### src/rtl/port_alloc_unsort_pkg.sv
// port_alloc_unsort_pkg: shared constants, slot record and helpers for the BLESS port allocator
package port_alloc_unsort_pkg;
   localparam int NUM_PORT   = 5;
   localparam int TIME_WIDTH = 8;
   localparam int NCH        = NUM_PORT - 1;
   localparam int PERM_WIDTH = $clog2(NCH);
   localparam int CW         = $clog2(NCH + 1);
   localparam logic [PERM_WIDTH-1:0] PORT_N = 2'd0;
   localparam logic [PERM_WIDTH-1:0] PORT_E = 2'd1;
   localparam logic [PERM_WIDTH-1:0] PORT_S = 2'd2;
   localparam logic [PERM_WIDTH-1:0] PORT_W = 2'd3;
   typedef struct packed {
      logic                  vld;
      logic                  dfl;
      logic [PERM_WIDTH-1:0] port;
   } slot_t;
   function automatic logic [PERM_WIDTH-1:0] enc(input logic [NCH-1:0] oh);
      enc = '0;
      for (int i = 0; i < NCH; i++)
         if (oh[i]) enc = PERM_WIDTH'(i);
   endfunction
   function automatic logic [CW-1:0] popcnt(input logic [NCH-1:0] v);
      popcnt = '0;
      for (int i = 0; i < NCH; i++)
         popcnt = popcnt + CW'(v[i]);
   endfunction
   function automatic logic has_dup(input logic [NCH*PERM_WIDTH-1:0] d);
      has_dup = 1'b0;
      for (int i = 0; i < NCH; i++)
         for (int j = i + 1; j < NCH; j++)
            if (d[i*PERM_WIDTH +: PERM_WIDTH] == d[j*PERM_WIDTH +: PERM_WIDTH]) has_dup = 1'b1;
   endfunction
endpackage

### src/rtl/port_alloc_unsort_rr_pick.sv
// rr_pick: first available port scanning upward (mod NCH) from a start pointer
//   avail  in  NCH         ports still free
//   start  in  PERM_WIDTH  scan start position
//   grant  out NCH         one-hot chosen port (0 when none free)
//   found  out 1           some port was free
module rr_pick
   import port_alloc_unsort_pkg::*;
(
   input  logic [NCH-1:0]        avail,
   input  logic [PERM_WIDTH-1:0] start,
   output logic [NCH-1:0]        grant,
   output logic                  found
);
   logic [PERM_WIDTH-1:0] idx;
   // Scan farthest-first so the position nearest to start is written last and wins;
   // the pointer sum wraps naturally because NCH is a power of two.
   always_comb begin
      grant = '0;
      idx   = '0;
      for (int k = NCH - 1; k >= 0; k--) begin
         idx = start + PERM_WIDTH'(k);
         if (avail[idx]) grant = NCH'(1) << idx;
      end
      found = |avail;
   end
endmodule

### src/rtl/port_alloc_unsort.sv
// port_alloc_unsort: oldest-first output port allocation, unsorted back to input channels
//   clk, reset              clock; asynchronous active-low reset
//   in_valid/in_ready       rank slot handshake (in_ready = !out_valid | out_ready)
//   rank_dir, rank_ppv      per-rank channel index and productive port vector, rank 0 oldest
//   flit_vld                per input channel: channel carries a flit
//   out_valid/out_ready     registered result handshake
//   out_port, out_flit_vld, out_deflect  per-channel result in input order
//   defl_cnt                saturating deflected-flit count
//   perm_err                sticky: rank_dir held a duplicate channel index
module port_alloc_unsort
   import port_alloc_unsort_pkg::*;
#(
   parameter int DCNT_WIDTH = 16
) (
   input  logic                      clk,
   input  logic                      reset,
   input  logic                      in_valid,
   output logic                      in_ready,
   input  logic [NCH*PERM_WIDTH-1:0] rank_dir,
   input  logic [NCH*NCH-1:0]        rank_ppv,
   input  logic [NCH-1:0]            flit_vld,
   output logic                      out_valid,
   input  logic                      out_ready,
   output logic [NCH*PERM_WIDTH-1:0] out_port,
   output logic [NCH-1:0]            out_flit_vld,
   output logic [NCH-1:0]            out_deflect,
   output logic [DCNT_WIDTH-1:0]     defl_cnt,
   output logic                      perm_err
);
   logic [NCH-1:0]            av   [NCH];
   logic [NCH-1:0]            pr   [NCH];
   logic [NCH-1:0]            req  [NCH];
   logic [NCH-1:0]            gnt  [NCH];
   logic [PERM_WIDTH-1:0]     st   [NCH];
   logic [PERM_WIDTH-1:0]     dir  [NCH];
   slot_t                     slot [NCH];
   logic [NCH-1:0]            fnd, sdfl;
   logic [PERM_WIDTH-1:0]     rr_ptr;
   logic [NCH*PERM_WIDTH-1:0] n_port;
   logic [NCH-1:0]            n_fv, n_df;
   logic [DCNT_WIDTH:0]       sum;
   logic                      acc;
   // One picker per rank: productive ports are taken lowest-bit-first (start 0),
   // otherwise any free port is taken round-robin from rr_ptr.
   for (genvar r = 0; r < NCH; r++) begin : g_rank
      if (r == 0) begin : g_first
         assign av[r] = '1;
      end else begin : g_next
         assign av[r] = slot[r-1].vld ? av[r-1] & ~gnt[r-1] : av[r-1];
      end
      assign dir[r]  = rank_dir[r*PERM_WIDTH +: PERM_WIDTH];
      assign pr[r]   = rank_ppv[r*NCH +: NCH] & av[r];
      assign req[r]  = |pr[r] ? pr[r] : av[r];
      assign st[r]   = |pr[r] ? '0 : rr_ptr;
      rr_pick u_pick (
         .avail (req[r]),
         .start (st[r]),
         .grant (gnt[r]),
         .found (fnd[r])
      );
      assign slot[r] = '{vld: flit_vld[dir[r]] & fnd[r], dfl: ~|pr[r], port: enc(gnt[r])};
      assign sdfl[r] = slot[r].vld & slot[r].dfl;
   end
   // Inverse permutation; ascending rank order lets the younger rank win a duplicated channel.
   always_comb begin
      n_port = '0;
      n_fv   = '0;
      n_df   = '0;
      for (int i = 0; i < NCH; i++)
         if (slot[i].vld) begin
            n_port[dir[i]*PERM_WIDTH +: PERM_WIDTH] = slot[i].port;
            n_fv[dir[i]] = 1'b1;
            n_df[dir[i]] = slot[i].dfl;
         end
   end
   assign in_ready = ~out_valid | out_ready;
   assign acc      = in_valid & in_ready;
   assign sum      = (DCNT_WIDTH+1)'(defl_cnt) + (DCNT_WIDTH+1)'(popcnt(sdfl));
   always_ff @(posedge clk or negedge reset)
      if (!reset) begin
         out_valid    <= 1'b0;
         out_port     <= '0;
         out_flit_vld <= '0;
         out_deflect  <= '0;
         defl_cnt     <= '0;
         perm_err     <= 1'b0;
         rr_ptr       <= '0;
      end else begin
         if (in_ready) out_valid <= in_valid;
         if (acc) begin
            out_port     <= n_port;
            out_flit_vld <= n_fv;
            out_deflect  <= n_df;
            defl_cnt     <= sum[DCNT_WIDTH] ? '1 : sum[DCNT_WIDTH-1:0];
            rr_ptr       <= rr_ptr + PERM_WIDTH'(|sdfl);
            perm_err     <= perm_err | has_dup(rank_dir);
         end
      end
endmodule

### config.mk
export PLATFORM = asap7
export DESIGN_NAME = port_alloc_unsort
export DESIGN_NICKNAME = d
export VERILOG_FILES = /design/src/rtl/port_alloc_unsort_pkg.sv /design/src/rtl/port_alloc_unsort_rr_pick.sv /design/src/rtl/port_alloc_unsort.sv
export SDC_FILE = /design/constraint.sdc
export NUM_CORES = 1
export LEC_CHECK = 0
export BUFFER_PORTS_ARGS = -buffer_cell BUFx2_ASAP7_75t_R
export CORE_ASPECT_RATIO = 1.75
export CORE_MARGIN = 1
export CORE_UTILIZATION = 30
export CORNER = BC
export DETAILED_ROUTE_END_ITERATION = 10
export RECOVER_POWER = 25
export SLEW_MARGIN = 25
export SYNTH_ARGS = -nofsm -noshare
export SYNTH_HDL_FRONTEND = slang
export SYNTH_SLANG_ARGS = --single-unit
### constraint.sdc
# times in ps, capacitances in fF
create_clock -name clk -period 1190 [get_ports clk]
set_input_delay 238 -clock clk [delete_from_list [all_inputs] [get_ports clk]]
set_output_delay 238 -clock clk [all_outputs]
set_load 5 [all_outputs]
# Word-level counts from Yosys, hierarchy flattened
# Index checks and enable logic that the tools add are counted.
# op_classes
n_addsub	21
n_lt_le_gt_ge	24
eq_ne	6
shifts	24
n_mux	113
bitwise_logic	25
reduce_logical	17
# op_table
op	n
$neg 3->34	4
$shift 2x34->8 const A	4
$shiftx 2x34->8	4
$mux 4	31
$shl 1x2->4 const A	16
$lt 2x3->1 const B	20
$bmux 1 s2	20
$reduce_or 4->1	9
$mux 1	35
$mux 8	4
$and 4x4->4	6
$bwmux 8	3
$mux 2	12
$add 16x3->17	1
$add 2x2->2 const B	8
$mux 16	1
$bwmux 4	3
$eq 2x2->1	6
$not 4->4	3
$or 4x4->4	3
$and 1x1->1	9
$add 2x1->2 const B	4
$and 8x8->8	1
$demux 1 s2	4
9 further kinds	19
# totals
ff_bits	36
output_inout_bits	35
word_cells	237

# Logic depth before layout (Yosys ltp)
# Gate-level depths: netlist (run 1).
# depth
ltp_word	53
depth_mapped	35

# Modules after synthesis
# A second synthesis (run 1) with hierarchy kept.
# unflattened
cells_unflattened	515
area_unflattened_um2	61.746
# by_module_without_submodules
mod	instances	cells_each	area_per_inst_um2	seq_area_each_um2
port_alloc_unsort	1	431	50.724	13.647
rr_pick	4	21	2.756	0.000

# Least setup slack after synthesis (run 1)
# No wires, ideal clock.
# synth_path
path_type	input -> register
from	in rank_dir[0]
to	reg defl_cnt[6]
t_arrival_ps	990.0
t_required_ps	1175.4
setup_slack_ps	185.4
stages	33
path_buffers	6
path_cell_list	INVx2 -> BUFx6f -> AOI211x1 -> OR5x1 -> BUFx6f -> AO222x2 -> OA21x2 -> AO33x2 -> OA31x2 -> OR3x1 -> BUFx6f -> OR3x2 -> OR3x2 -> OR4x1 -> AOI22x1 -> AOI221x1 -> AOI22x1 -> AND3x1 -> BUFx6f -> NAND2x1 -> INVx1 -> FAx1 -> MAJx2 -> OR3x1 -> OR2x2 -> OR3x1 -> OR3x1 -> OR3x1 -> OR3x1 -> BUFx2 -> NOR3x1 -> BUFx2 -> OR2x2
# synth_between
elab_chain_cells	39
elab_cells_between_ends	77
cone_classes	add/sub: 10; shift: 8; mux: 35; bitwise: 15; reduce/logical: 9
# synth_rtl
item	line	text
start: declaration	port_alloc_unsort.sv:19	input logic [NCH*PERM_WIDTH-1:0] rank_dir,
$bmux 1 s2 (*)	port_alloc_unsort.sv:61	assign slot[r] = '{vld: flit_vld[dir[r]] & fnd[r], dfl: ~|pr[r], port: enc(gnt[r])};
$mux 1 (not written as such) (*)	port_alloc_unsort.sv:61	
$and 1x1->1 (*)	port_alloc_unsort.sv:61	
$mux 4	port_alloc_unsort.sv:49	assign av[r] = slot[r-1].vld ? av[r-1] & ~gnt[r-1] : av[r-1];
$and 4x4->4	port_alloc_unsort.sv:52	assign pr[r] = rank_ppv[r*NCH +: NCH] & av[r];
$reduce_or 4->1	port_alloc_unsort.sv:53, port_alloc_unsort.sv:54, port_alloc_unsort.sv:61	
$mux 2	port_alloc_unsort.sv:54	assign st[r] = |pr[r] ? '0 : rr_ptr;
$add 2x2->2	port_alloc_unsort_rr_pick.sv:21	idx = start + PERM_WIDTH'(k);
[23 not listed]	--	
$reduce_or 4->1	port_alloc_unsort.sv:53, port_alloc_unsort.sv:61	
$mux 4	port_alloc_unsort.sv:53	assign req[r] = |pr[r] ? pr[r] : av[r];
$reduce_or 4->1	port_alloc_unsort_rr_pick.sv:24	found = |avail;
$and 1x1->1	port_alloc_unsort.sv:61	
$and 1x1->1	port_alloc_unsort.sv:62	assign sdfl[r] = slot[r].vld & slot[r].dfl;
$add 3x1->3 (*)	port_alloc_unsort_pkg.sv:25	popcnt = popcnt + CW'(v[i]);
$add 16x3->17 (*)	port_alloc_unsort.sv:78	assign sum = (DCNT_WIDTH+1)'(defl_cnt) + (DCNT_WIDTH+1)'(popcnt(sdfl));
$mux 16 (*)	port_alloc_unsort.sv:94	defl_cnt <= sum[DCNT_WIDTH] ? '1 : sum[DCNT_WIDTH-1:0];
end signal: assignment	port_alloc_unsort.sv:94	
end: declaration	port_alloc_unsort.sv:27	output logic [DCNT_WIDTH-1:0] defl_cnt,
# Mark *: on every way between the ends. The rest lies on a longest branch, timed or not. The select of a mux whose other input is x is not followed.
# A chain may end at the register's enable or synchronous reset.

# Worst setup path in the final report (run 1)
# layout_path
from	in rank_dir[0]
to	reg defl_cnt[4]
# Same word-level chain as after synthesis.

==> impl_metrics.env, run 1 <==
export IMPL_finalWeightedCongestion=0.5807
export IMPL_grt_first_pass_wirelength_um=3002
export IMPL_cts_hold_buffers=0
export IMPL_area_growth_syn_to_layout_pct=10.57
export IMPL_clkLatencyLatePin_ps=42
export IMPL_globalRoute_totalOverflow=0
export IMPL_routed_wl_m3_um=1154
export IMPL_crit_path_max_fanout=12
export IMPL_crit_top_cell="OR3x1_ASAP7_75t_R"
export IMPL_max_cap_violations=0
export IMPL_path_class="primary input to flip-flop"
export IMPL_peak_vdd_ir_v=0.001062
export IMPL_max_freq_mhz=930.5
export IMPL_outcome="complete, no violations"
export IMPL_crit_path_start_kind="primary input"
export IMPL_cts_root_buf="BUFx4_ASAP7_75t_R"
export IMPL_cts_buffers=5
export IMPL_number_of_gates_on_the_worst_path_with_buffers_counted=28
export IMPL_drt_pass1_iterations=4
export IMPL_syn_mean_instance_area_um2=0.1174
export IMPL_ys_async_sr_fraction_pct=100.0
export IMPL_crit_arrival_ps=1102
export IMPL_mean_routed_wirelength_per_cell_um=2.296
export IMPL_number_of_design_rule_violations_left_by_the_first_detailed_router_iteration=169
export IMPL_synthXorXnorAreaFrac_pct=3.641
export IMPL_cts_sinks=36
export IMPL_crit_path_end_kind="flip-flop"
export IMPL_ys_flop_type="DFFASRHQNx1_ASAP7_75t_R"
export IMPL_tritoncts="built"
export IMPL_layout_cells_most_common_list="INVx1_ASAP7_75t_R, BUFx2_ASAP7_75t_R, AO21x1_ASAP7_75t_R, NAND2x1_ASAP7_75t_R, OR3x1_ASAP7_75t_R"
export IMPL_synth_compound_area_share_pct=34.38
export IMPL_i_o_pins=67
export IMPL_final_setup_viol_count=0
export IMPL_yosys_area_top_type_share_pct=18.22
export IMPL_static_leakage_power_nw=48.42
export IMPL_grtUsageTotal_pct=7.255
export IMPL_mostFrequentLayoutCell="INVx1_ASAP7_75t_R"
export IMPL_final_period_minus_worst_setup_slack_ps=1075
export IMPL_wl_m4_um=127
export IMPL_clock_path_buffers=2
export IMPL_die_area_um2=319.3
export IMPL_min_delay_start="out_flit_vld[0]$_DFFE_PN0P_"
export IMPL_critPathBufInv=3
export IMPL_vias=6430
export IMPL_postCtsSetupBuffers=0
export IMPL_finalPower_mw=0.3104
export IMPL_remaining_drc_errors=0
export IMPL_cp_slowest_stage_delay_ps=66
export IMPL_topRoutingLayerUsed="M5"
export IMPL_post_route_util_pct=33.52
export IMPL_r2r_start="rr_ptr[1]$_DFFE_PN0P_"
export IMPL_worst_hold_path_num_cells=1
export IMPL_syn_cell_area_um2=74.88
export IMPL_wirelength_m2_um=626
export IMPL_synth_distinct_cells=52
export IMPL_power_density_mw_per_mm2=3749
export IMPL_floorplan_initialDensity_pct=30.32
export IMPL_final_net_count=745
export IMPL_yosys_area_share_simple_pct=33.06
export IMPL_cts_htree_levels=2
export IMPL_die_x_um=13.94
export IMPL_synth_register_bits=36
export IMPL_post_drt_via_cell_ratio=7.434
export IMPL_tightestPinTransition_ps=132.7
export IMPL_post_synth_top_area_cell="DFFASRHQNx1_ASAP7_75t_R"
export IMPL_num_rows=77
export IMPL_timing_max_slew_rel_slack_pct=58.54
export IMPL_worst_r2r_cell_count=27
export IMPL_num_fill_cells=1286
export IMPL_timing_max_transition_violations_final=0
export IMPL_clk_pin_slew_worst_paths_ps=17
export IMPL_maximum_number_of_pins_on_one_net_before_global_route_repair=37
export IMPL_synthesis_instances=638
export IMPL_number_of_instances_resized_during_post_cts_repair=0
export IMPL_required_ps=1218
export IMPL_core_area_um2=247.0
export IMPL_final_period_utilization_pct=90.31
export IMPL_routed_wirelength_um=1986
export IMPL_synthTopCellsByArea="DFFASRHQNx1_ASAP7_75t_R, AO21x1_ASAP7_75t_R, NAND2x1_ASAP7_75t_R"
export IMPL_vias_in_the_first_global_route=5856
export IMPL_crit_family="simple AND/OR/NAND/NOR gates"
export IMPL_synth_fa_ha_area_share_pct=0.9930
export IMPL_timing_hold_worst_class="flip-flop to flip-flop"
export IMPL_timing_hold_violations_final=0
export IMPL_cp_slowest_cell="OR5x1_ASAP7_75t_R"
export IMPL_startpoint="rank_dir[0]"
export IMPL_diodes=0
export IMPL_layout_drive_gt1_share_pct=33.47
export IMPL_final_antenna_net_count=0
export IMPL_yosysWarningCount=1
export IMPL_dpl_hpwl_um=1636
export IMPL_synth_yosys_seq_area_share_pct=18.22
export IMPL_tns_ps=0
export IMPL_setup_repair_after_global_routing_missed_its_margin="no"
export IMPL_port_buffer_count=66
export IMPL_fin_worst_skew_ps=2.537
export IMPL_chipHeight_um=22.90
export IMPL_main_combinational_cell_family_by_area_after_synthesis="compound AO/OA/AOI/OAI gates"
metrics by stage:
stage	std cells	hold slack (ps)	worst slack, ps	instance area [um^2]
floorplan	673	37.22	185.4	76.41
global placement	857	39.46	97.97	81.90
detailed placement	857	39.80	85.97	81.90
CTS	865	39.89	128.8	82.80
global route	865	41.31	100.3	82.80
finish	865	39.54	115.3	82.80
worst reg2reg max path, delay by kind of cell (launching register included):
kind                     cells  stage delay (ps)
flip-flops                   1               89
AO/OA/AOI/OAI                6              178
buffers and inverters        2               77
AND/OR/NAND/NOR             17              550
adder cells (fa/ha/maj)      2               50
power by group:
part | switching [mW] | internal (mW) | total, mW | leakage (nW)
Sequential | 0.0107 | 0.0519 | 0.0626 | 4.29
Clock | 0.0165 | 0.0167 | 0.0332 | 0.723
Combinational | 0.128 | 0.0862 | 0.215 | 43.4
Total | 0.156 | 0.155 | 0.310 | 48.4
state kept, by name, summed over array words and instances, names as in the netlist:
name and count:
defl_cnt 16, out_port 8, out_flit_vld 4, perm_err 1, rr_ptr 2, out_deflect 4
out_valid 1
cells in the mapped netlist, types with 7 or more instances:
master and number:
AO32x1_ASAP7_75t_R 12, OA21x2_ASAP7_75t_R 22, BUFx6f_ASAP7_75t_R 13, AOI22x1_ASAP7_75t_R 9, OR3x2_ASAP7_75t_R 11, INVx1_ASAP7_75t_R 73, OR2x2_ASAP7_75t_R 15, AOI21x1_ASAP7_75t_R 25
AND4x1_ASAP7_75t_R 8, XNOR2x2_ASAP7_75t_R 17, BUFx2_ASAP7_75t_R 16, OA211x2_ASAP7_75t_R 25, AO21x1_ASAP7_75t_R 54, NAND2x1_ASAP7_75t_R 47, NOR2x1_ASAP7_75t_R 16, OR3x1_ASAP7_75t_R 37
OR4x1_ASAP7_75t_R 14, OR5x1_ASAP7_75t_R 11, NOR3x1_ASAP7_75t_R 7, OA31x2_ASAP7_75t_R 8, AND2x2_ASAP7_75t_R 35, DFFASRHQNx1_ASAP7_75t_R 36, AND3x1_ASAP7_75t_R 34, OAI21x1_ASAP7_75t_R 22
path summary, 6_finish.rpt:
check | endpoint | slack [ps]
min reg2reg | out_flit_vld[0]$_DFFE_PN0P_ | 40
min in group asynchronous | perm_err$_DFFE_PN0P_ | 210
min | out_flit_vld[0]$_DFFE_PN0P_ | 40
max in group asynchronous | defl_cnt[0]$_DFFE_PN0P_ | 948
max | defl_cnt[4]$_DFFE_PN0P_ | 115
max reg2reg | defl_cnt[4]$_DFFE_PN0P_ | 233
cell families (layout without fill, tap and decap cells):
| logic type | Yosys count | in the layout |
|---|---|---|
| and+or+nand+nor | 257 | 257 |
| other | 1 | 36 |
| DFF | 36 | 36 |
| buffers and inverters | 112 | 150 |
| AOI/OAI and AO/OA | 211 | 211 |
| xor gates and xnor gates | 17 | 17 |
| adders and majority gates | 4 | 4 |
area by class of cell:
| type | count | area [um^2] | area share [%] |
|---|---|---|---|
| Tap cell | 154 | 4.491 | 5.423 |
| Tie cell | 36 | 1.575 | 1.902 |
| Multi-Input combinational cell | 489 | 53.98 | 65.19 |
| Inverter | 75 | 3.310 | 3.997 |
| Sequential cell | 36 | 13.65 | 16.48 |
| Clock buffer | 6 | 0.7436 | 0.8980 |
| Clock inverter | 2 | 0.1604 | 0.1937 |
| Timing Repair Buffer | 67 | 4.899 | 5.917 |
layer usage:
layer  GRT usage (%)  vias up
M7                 0        -
M6                 0        0
M5             2.252        0
M4            0.8975       59
M3             17.94      357
M2             13.40     3582
M1                 -     2432
Power figures use the tool's default switching activity.
==> run 2: changes to the inputs <==
--- a/config.mk
+++ b/config.mk
@@ -10,6 +10,7 @@
 export CORE_MARGIN = 1
 export CORE_UTILIZATION = 30
 export CORNER = BC
+export CTS_BUF_LIST = BUFx8_ASAP7_75t_R
 export DETAILED_ROUTE_END_ITERATION = 10
 export RECOVER_POWER = 25
 export SLEW_MARGIN = 25
==> impl_metrics.env, run 2 (synthesized netlist as in run 1, its figures left out) <==
export IMPL_outcome="complete, no violations"
export IMPL_num_fill_cells=1288
export IMPL_crit_arrival_ps=1102
export IMPL_layout_cells_most_common_list="INVx1_ASAP7_75t_R, BUFx2_ASAP7_75t_R, AO21x1_ASAP7_75t_R, NAND2x1_ASAP7_75t_R, OR3x1_ASAP7_75t_R"
export IMPL_remaining_drc_errors=0
export IMPL_postCtsSetupBuffers=0
export IMPL_max_cap_violations=0
export IMPL_max_freq_mhz=926.0
export IMPL_maximum_number_of_pins_on_one_net_before_global_route_repair=37
export IMPL_chipHeight_um=22.90
export IMPL_timing_max_slew_rel_slack_pct=58.75
export IMPL_mostFrequentLayoutCell="INVx1_ASAP7_75t_R"
export IMPL_final_antenna_net_count=0
export IMPL_die_area_um2=319.3
export IMPL_vias_in_the_first_global_route=5861
export IMPL_timing_hold_violations_final=0
export IMPL_clk_pin_slew_worst_paths_ps=13
export IMPL_die_x_um=13.94
export IMPL_routed_wirelength_um=1988
export IMPL_power_density_mw_per_mm2=3794
export IMPL_final_setup_viol_count=0
export IMPL_core_area_um2=247.0
export IMPL_vias=6392
export IMPL_finalWeightedCongestion=0.5807
export IMPL_fin_hold_ws_ps=39.64
export IMPL_pre_cts_ws_ps=85.97
export IMPL_path_class="primary input to flip-flop"
export IMPL_final_period_minus_worst_setup_slack_ps=1080
export IMPL_wirelength_m2_um=636
export IMPL_routed_wl_m3_um=1159
export IMPL_tightestPinTransition_ps=132.0
export IMPL_timing_max_transition_violations_final=0
export IMPL_grt_first_pass_wirelength_um=3010
export IMPL_diodes=0
export IMPL_grtUsageTotal_pct=7.257
export IMPL_largest_register_ff_count=16
export IMPL_final_net_count=745
export IMPL_cts_root_buf="BUFx8_ASAP7_75t_R"
export IMPL_placedInstanceArea_um2=81.90
export IMPL_crit_path_end_kind="flip-flop"
export IMPL_min_delay_start="out_flit_vld[0]$_DFFE_PN0P_"
export IMPL_layout_drive_gt1_share_pct=33.47
export IMPL_cts_sinks=36
export IMPL_largest_register="defl_cnt"
export IMPL_floorplan_initialDensity_pct=30.32
export IMPL_post_route_worst_setup_slack_ps=110.1
export IMPL_drt_pass1_iterations=4
export IMPL_peak_vdd_ir_v=0.0009891
export IMPL_clkLatencyLatePin_ps=36
export IMPL_tritoncts="built"
export IMPL_r2r_start="rr_ptr[1]$_DFFE_PN0P_"
export IMPL_crit_path_max_fanout=12
export IMPL_post_drt_via_cell_ratio=7.390
export IMPL_setup_repair_after_global_routing_missed_its_margin="no"
export IMPL_required_ps=1212
export IMPL_port_buffer_count=66
export IMPL_mean_routed_wirelength_per_cell_um=2.298
export IMPL_area_growth_syn_to_layout_pct=10.83
export IMPL_wl_m4_um=117
export IMPL_cts_buffers=5
export IMPL_number_of_instances_resized_during_post_cts_repair=0
export IMPL_i_o_pins=67
export IMPL_reg_top3="defl_cnt: 16 flops, out_port: 8 flops"
export IMPL_globalRoute_totalOverflow=0
export IMPL_startpoint="rank_dir[0]"
export IMPL_fin_worst_skew_ps=1.790
export IMPL_tns_ps=0
export IMPL_final_period_utilization_pct=90.75
export IMPL_post_route_util_pct=33.60
export IMPL_dpl_hpwl_um=1636
export IMPL_cts_htree_levels=2
export IMPL_num_rows=77
export IMPL_clock_path_buffers=2
export IMPL_cts_hold_buffers=0
export IMPL_finished_cell_area_um2=82.99
export IMPL_timing_hold_worst_class="flip-flop to flip-flop"
export IMPL_crit_path_start_kind="primary input"
export IMPL_number_of_design_rule_violations_left_by_the_first_detailed_router_iteration=148
export IMPL_static_leakage_power_nw=48.60
-- run 2: final cells by class --
cell class | count | area [um^2] | area share [%]
well taps | 154 | 4.491 | 5.411
tie cells | 36 | 1.575 | 1.897
inverters | 75 | 3.310 | 3.988
clock inverters | 3 | 0.2187 | 0.2635
clock buffers | 5 | 0.8748 | 1.054
multi-input cells | 489 | 53.98 | 65.04
repair buffers | 67 | 4.899 | 5.903
flip-flops and latches | 36 | 13.65 | 16.44
-- run 2: final timing paths --
kind                       cells past startpoint                          end  slack [ps]
max in group asynchronous                      1      defl_cnt[0]$_DFFE_PN0P_         941
setup / recovery                              28      defl_cnt[4]$_DFFE_PN0P_         110
hold reg to reg                                1  out_flit_vld[0]$_DFFE_PN0P_          40
hold / removal                                 1  out_flit_vld[0]$_DFFE_PN0P_          40
setup reg to reg                              27      defl_cnt[4]$_DFFE_PN0P_         235
min in group asynchronous                      1         perm_err$_DFFE_PN0P_         216
-- run 2: where the power goes --
group	leakage, nW	internal [mW]	switching (mW)
combinational	43.4	0.0862	0.128
sequential	4.29	0.0521	0.0107
clock	0.908	0.0202	0.0173
total	48.6	0.159	0.156
-- run 2: through the flow --
stage / instances / power, mW
after CTS: 865 / 0.3144
after detailed placement: 857 / 0.2773
after floorplan: 673 / 0.2524
after global routing: 865 / 0.3244
final: 865 / 0.3149
after global placement: 857 / 0.2767
-- run 2: metal layers --
metal | global-route usage [%] | up-vias | share of wire [%]
M3 | 17.98 | 350 | 58
M2 | 13.46 | 3558 | 32
M4 | 0.8975 | 52 | 5.9
M7 | 0 | - | 0
M5 | 2.138 | 0 | 3.7
M1 | - | 2432 | -
M6 | 0 | 0 | 0
-- run 2: worst max-delay path, cell delays in order --
cell and delay, ps:
BUFx2_ASAP7_75t_R 22, INVx2_ASAP7_75t_R 23, AOI211x1_ASAP7_75t_R 40, OR5x1_ASAP7_75t_R 65, AO21x1_ASAP7_75t_R 42, OR3x2_ASAP7_75t_R 30
AO32x1_ASAP7_75t_R 27, OA31x2_ASAP7_75t_R 18, OR3x1_ASAP7_75t_R 37, OR3x2_ASAP7_75t_R 41, OR3x2_ASAP7_75t_R 34, OR4x1_ASAP7_75t_R 30
AOI22x1_ASAP7_75t_R 14, AOI221x1_ASAP7_75t_R 35, AOI22x1_ASAP7_75t_R 31, AND3x1_ASAP7_75t_R 42, NAND2x1_ASAP7_75t_R 13, INVx1_ASAP7_75t_R 13
FAx1_ASAP7_75t_R 23, MAJx2_ASAP7_75t_R 26, OR3x1_ASAP7_75t_R 24, OR2x2_ASAP7_75t_R 23, OR3x1_ASAP7_75t_R 30, OR3x1_ASAP7_75t_R 32
OR3x1_ASAP7_75t_R 31, OR3x1_ASAP7_75t_R 40, NOR3x1_ASAP7_75t_R 38, OR2x2_ASAP7_75t_R 25
==> run 3: changes to the inputs <==
--- a/config.mk
+++ b/config.mk
@@ -7,7 +7,7 @@
 export LEC_CHECK = 0
 export BUFFER_PORTS_ARGS = -buffer_cell BUFx2_ASAP7_75t_R
 export CORE_ASPECT_RATIO = 1.75
-export CORE_MARGIN = 1
+export CORE_MARGIN = 1.2
 export CORE_UTILIZATION = 30
 export CORNER = BC
 export CTS_BUF_LIST = BUFx8_ASAP7_75t_R
@@ -17,3 +17,4 @@
 export SYNTH_ARGS = -nofsm -noshare
 export SYNTH_HDL_FRONTEND = slang
 export SYNTH_SLANG_ARGS = --single-unit
+export TNS_END_PERCENT = 1
==> impl_metrics.env, run 3 (synthesized netlist as in run 1, its figures left out) <==
export IMPL_die_x_um=14.34
export IMPL_num_rows=76
export IMPL_clk_pin_slew_worst_paths_ps=11
export IMPL_max_freq_mhz=929.7
export IMPL_peak_vdd_ir_v=0.001059
export IMPL_required_ps=1211
export IMPL_tritoncts="built"
export IMPL_number_of_design_rule_violations_left_by_the_first_detailed_router_iteration=148
export IMPL_setup_repair_after_global_routing_missed_its_margin="no"
export IMPL_vias=6422
export IMPL_cts_htree_levels=2
export IMPL_wl_m4_um=116
export IMPL_i_o_pins=67
export IMPL_cp_slowest_cell="OR5x1_ASAP7_75t_R"
export IMPL_final_antenna_net_count=0
export IMPL_tns_ps=0
export IMPL_timing_max_slew_rel_slack_pct=57.85
export IMPL_timing_hold_violations_final=0
export IMPL_number_of_instances_resized_during_post_cts_repair=0
export IMPL_grtUsageTotal_pct=7.111
export IMPL_static_leakage_power_nw=48.76
export IMPL_post_drt_via_cell_ratio=7.450
export IMPL_die_area_um2=334.2
export IMPL_finalWeightedCongestion=0.5851
export IMPL_post_route_worst_setup_slack_ps=114.4
export IMPL_cts_sinks=36
export IMPL_mean_routed_wirelength_per_cell_um=2.320
export IMPL_crit_top_cell="OR3x1_ASAP7_75t_R"
export IMPL_pre_cts_ws_ps=88.46
export IMPL_clock_path_buffers=2
export IMPL_cts_buffers=5
export IMPL_numPlacedInstances=855
export IMPL_crit_arrival_ps=1097
export IMPL_final_period_utilization_pct=90.39
export IMPL_vias_in_the_first_global_route=5913
export IMPL_instances_no_fill=862
export IMPL_worst_r2r_cell_count=27
export IMPL_layout_drive_gt1_share_pct=33.38
export IMPL_cts_hold_buffers=0
export IMPL_power_density_mw_per_mm2=3846
export IMPL_layout_cells_most_common_list="INVx1_ASAP7_75t_R, BUFx2_ASAP7_75t_R, AO21x1_ASAP7_75t_R, NAND2x1_ASAP7_75t_R, OR3x1_ASAP7_75t_R"
export IMPL_mostFrequentLayoutCell="INVx1_ASAP7_75t_R"
export IMPL_globalRoute_totalOverflow=0
export IMPL_crit_path_end_kind="flip-flop"
export IMPL_crit_family="simple AND/OR/NAND/NOR gates"
export IMPL_final_net_count=745
export IMPL_clkLatencyLatePin_ps=36
export IMPL_topRoutingLayerUsed="M5"
export IMPL_fin_worst_skew_ps=1.595
export IMPL_path_class="primary input to flip-flop"
export IMPL_remaining_drc_errors=0
export IMPL_chipHeight_um=23.30
export IMPL_outcome="complete, no violations"
export IMPL_seqCellArea_um2=13.65
export IMPL_critPathBufInv=3
export IMPL_fin_hold_ws_ps=39.92
export IMPL_postCtsSetupBuffers=0
export IMPL_worst_hold_path_num_cells=1
export IMPL_area_growth_syn_to_layout_pct=10.92
export IMPL_largest_register_ff_count=16
export IMPL_crit_path_start_kind="primary input"
export IMPL_num_fill_cells=1261
export IMPL_routed_wirelength_um=2000
export IMPL_reg_top3="defl_cnt: 16 flops, out_port: 8 flops"
export IMPL_diodes=0
export IMPL_maximum_number_of_pins_on_one_net_before_global_route_repair=37
export IMPL_largest_register="defl_cnt"
export IMPL_dpl_hpwl_um=1652
export IMPL_routed_wl_m3_um=1166
export IMPL_core_area_um2=243.8
export IMPL_port_buffer_count=66
export IMPL_grt_first_pass_wirelength_um=3085
export IMPL_cp_slowest_stage_delay_ps=66
export IMPL_tightestPinTransition_ps=134.9
export IMPL_number_of_gates_on_the_worst_path_with_buffers_counted=28
export IMPL_drt_pass1_iterations=4
export IMPL_timing_max_transition_violations_final=0
export IMPL_setup_slack_reg_to_reg_ps=236
export IMPL_wirelength_m2_um=659
export IMPL_cts_root_buf="BUFx8_ASAP7_75t_R"
export IMPL_timing_hold_worst_class="flip-flop to flip-flop"
export IMPL_max_cap_violations=0
export IMPL_crit_path_max_fanout=12
export IMPL_final_period_minus_worst_setup_slack_ps=1076
export IMPL_multi_input_comb_area_um2=53.98
export IMPL_final_setup_viol_count=0
export IMPL_floorplan_initialDensity_pct=30.72
run 3: changes by cell type in the layout (fill, tap and decap cells not counted), sizes merged:
cell,before,now
INV,78,75
BUF,72,74
run 3: cell type report:
cell class	count	area share, %
tap	152	5.336
sequential	36	16.43
multi-input combinational	489	64.98
clock buffer	7	1.474
tie	36	1.896
inverter	75	3.985
timing repair buffer	67	5.898
run 3: power breakdown:
group / total (mW) / switching, mW / leakage (nW) / internal [mW]
combinational: 0.215 / 0.129 / 43.4 / 0.0862
sequential: 0.0628 / 0.0106 / 4.29 / 0.0522
clock: 0.0418 / 0.0153 / 1.07 / 0.0265
run 3: per-stage QoR:
step                      cell area (um^2)  util [%]  power (mW)
final                                83.06     34.07      0.3195
after global placement               81.84     33.57      0.2772
after global routing                 83.06     34.07      0.3300
after CTS                            83.06     34.07      0.3194
after floorplan                      76.41         -      0.2524
after detailed placement             81.84     33.57      0.2777
run 3: routing by layer:
layer  track usage, %  vias up
M1                  -     2431
M2              13.52     3560
M3              17.73      379
M4             0.8886       52
M5              1.674        0
M6                  0        0
M7                  0        -
run 3: path summary, 6_finish.rpt:
check                                            from                           to
min in group asynchronous                       reset  out_flit_vld[2]$_DFFE_PN0P_
min reg2reg                out_deflect[3]$_DFFE_PN0P_   out_deflect[3]$_DFFE_PN0P_
min                        out_deflect[3]$_DFFE_PN0P_   out_deflect[3]$_DFFE_PN0P_
max                                       rank_dir[0]      defl_cnt[4]$_DFFE_PN0P_
max in group asynchronous                       reset     defl_cnt[14]$_DFFE_PN0P_
max reg2reg                     rr_ptr[1]$_DFFE_PN0P_      defl_cnt[4]$_DFFE_PN0P_
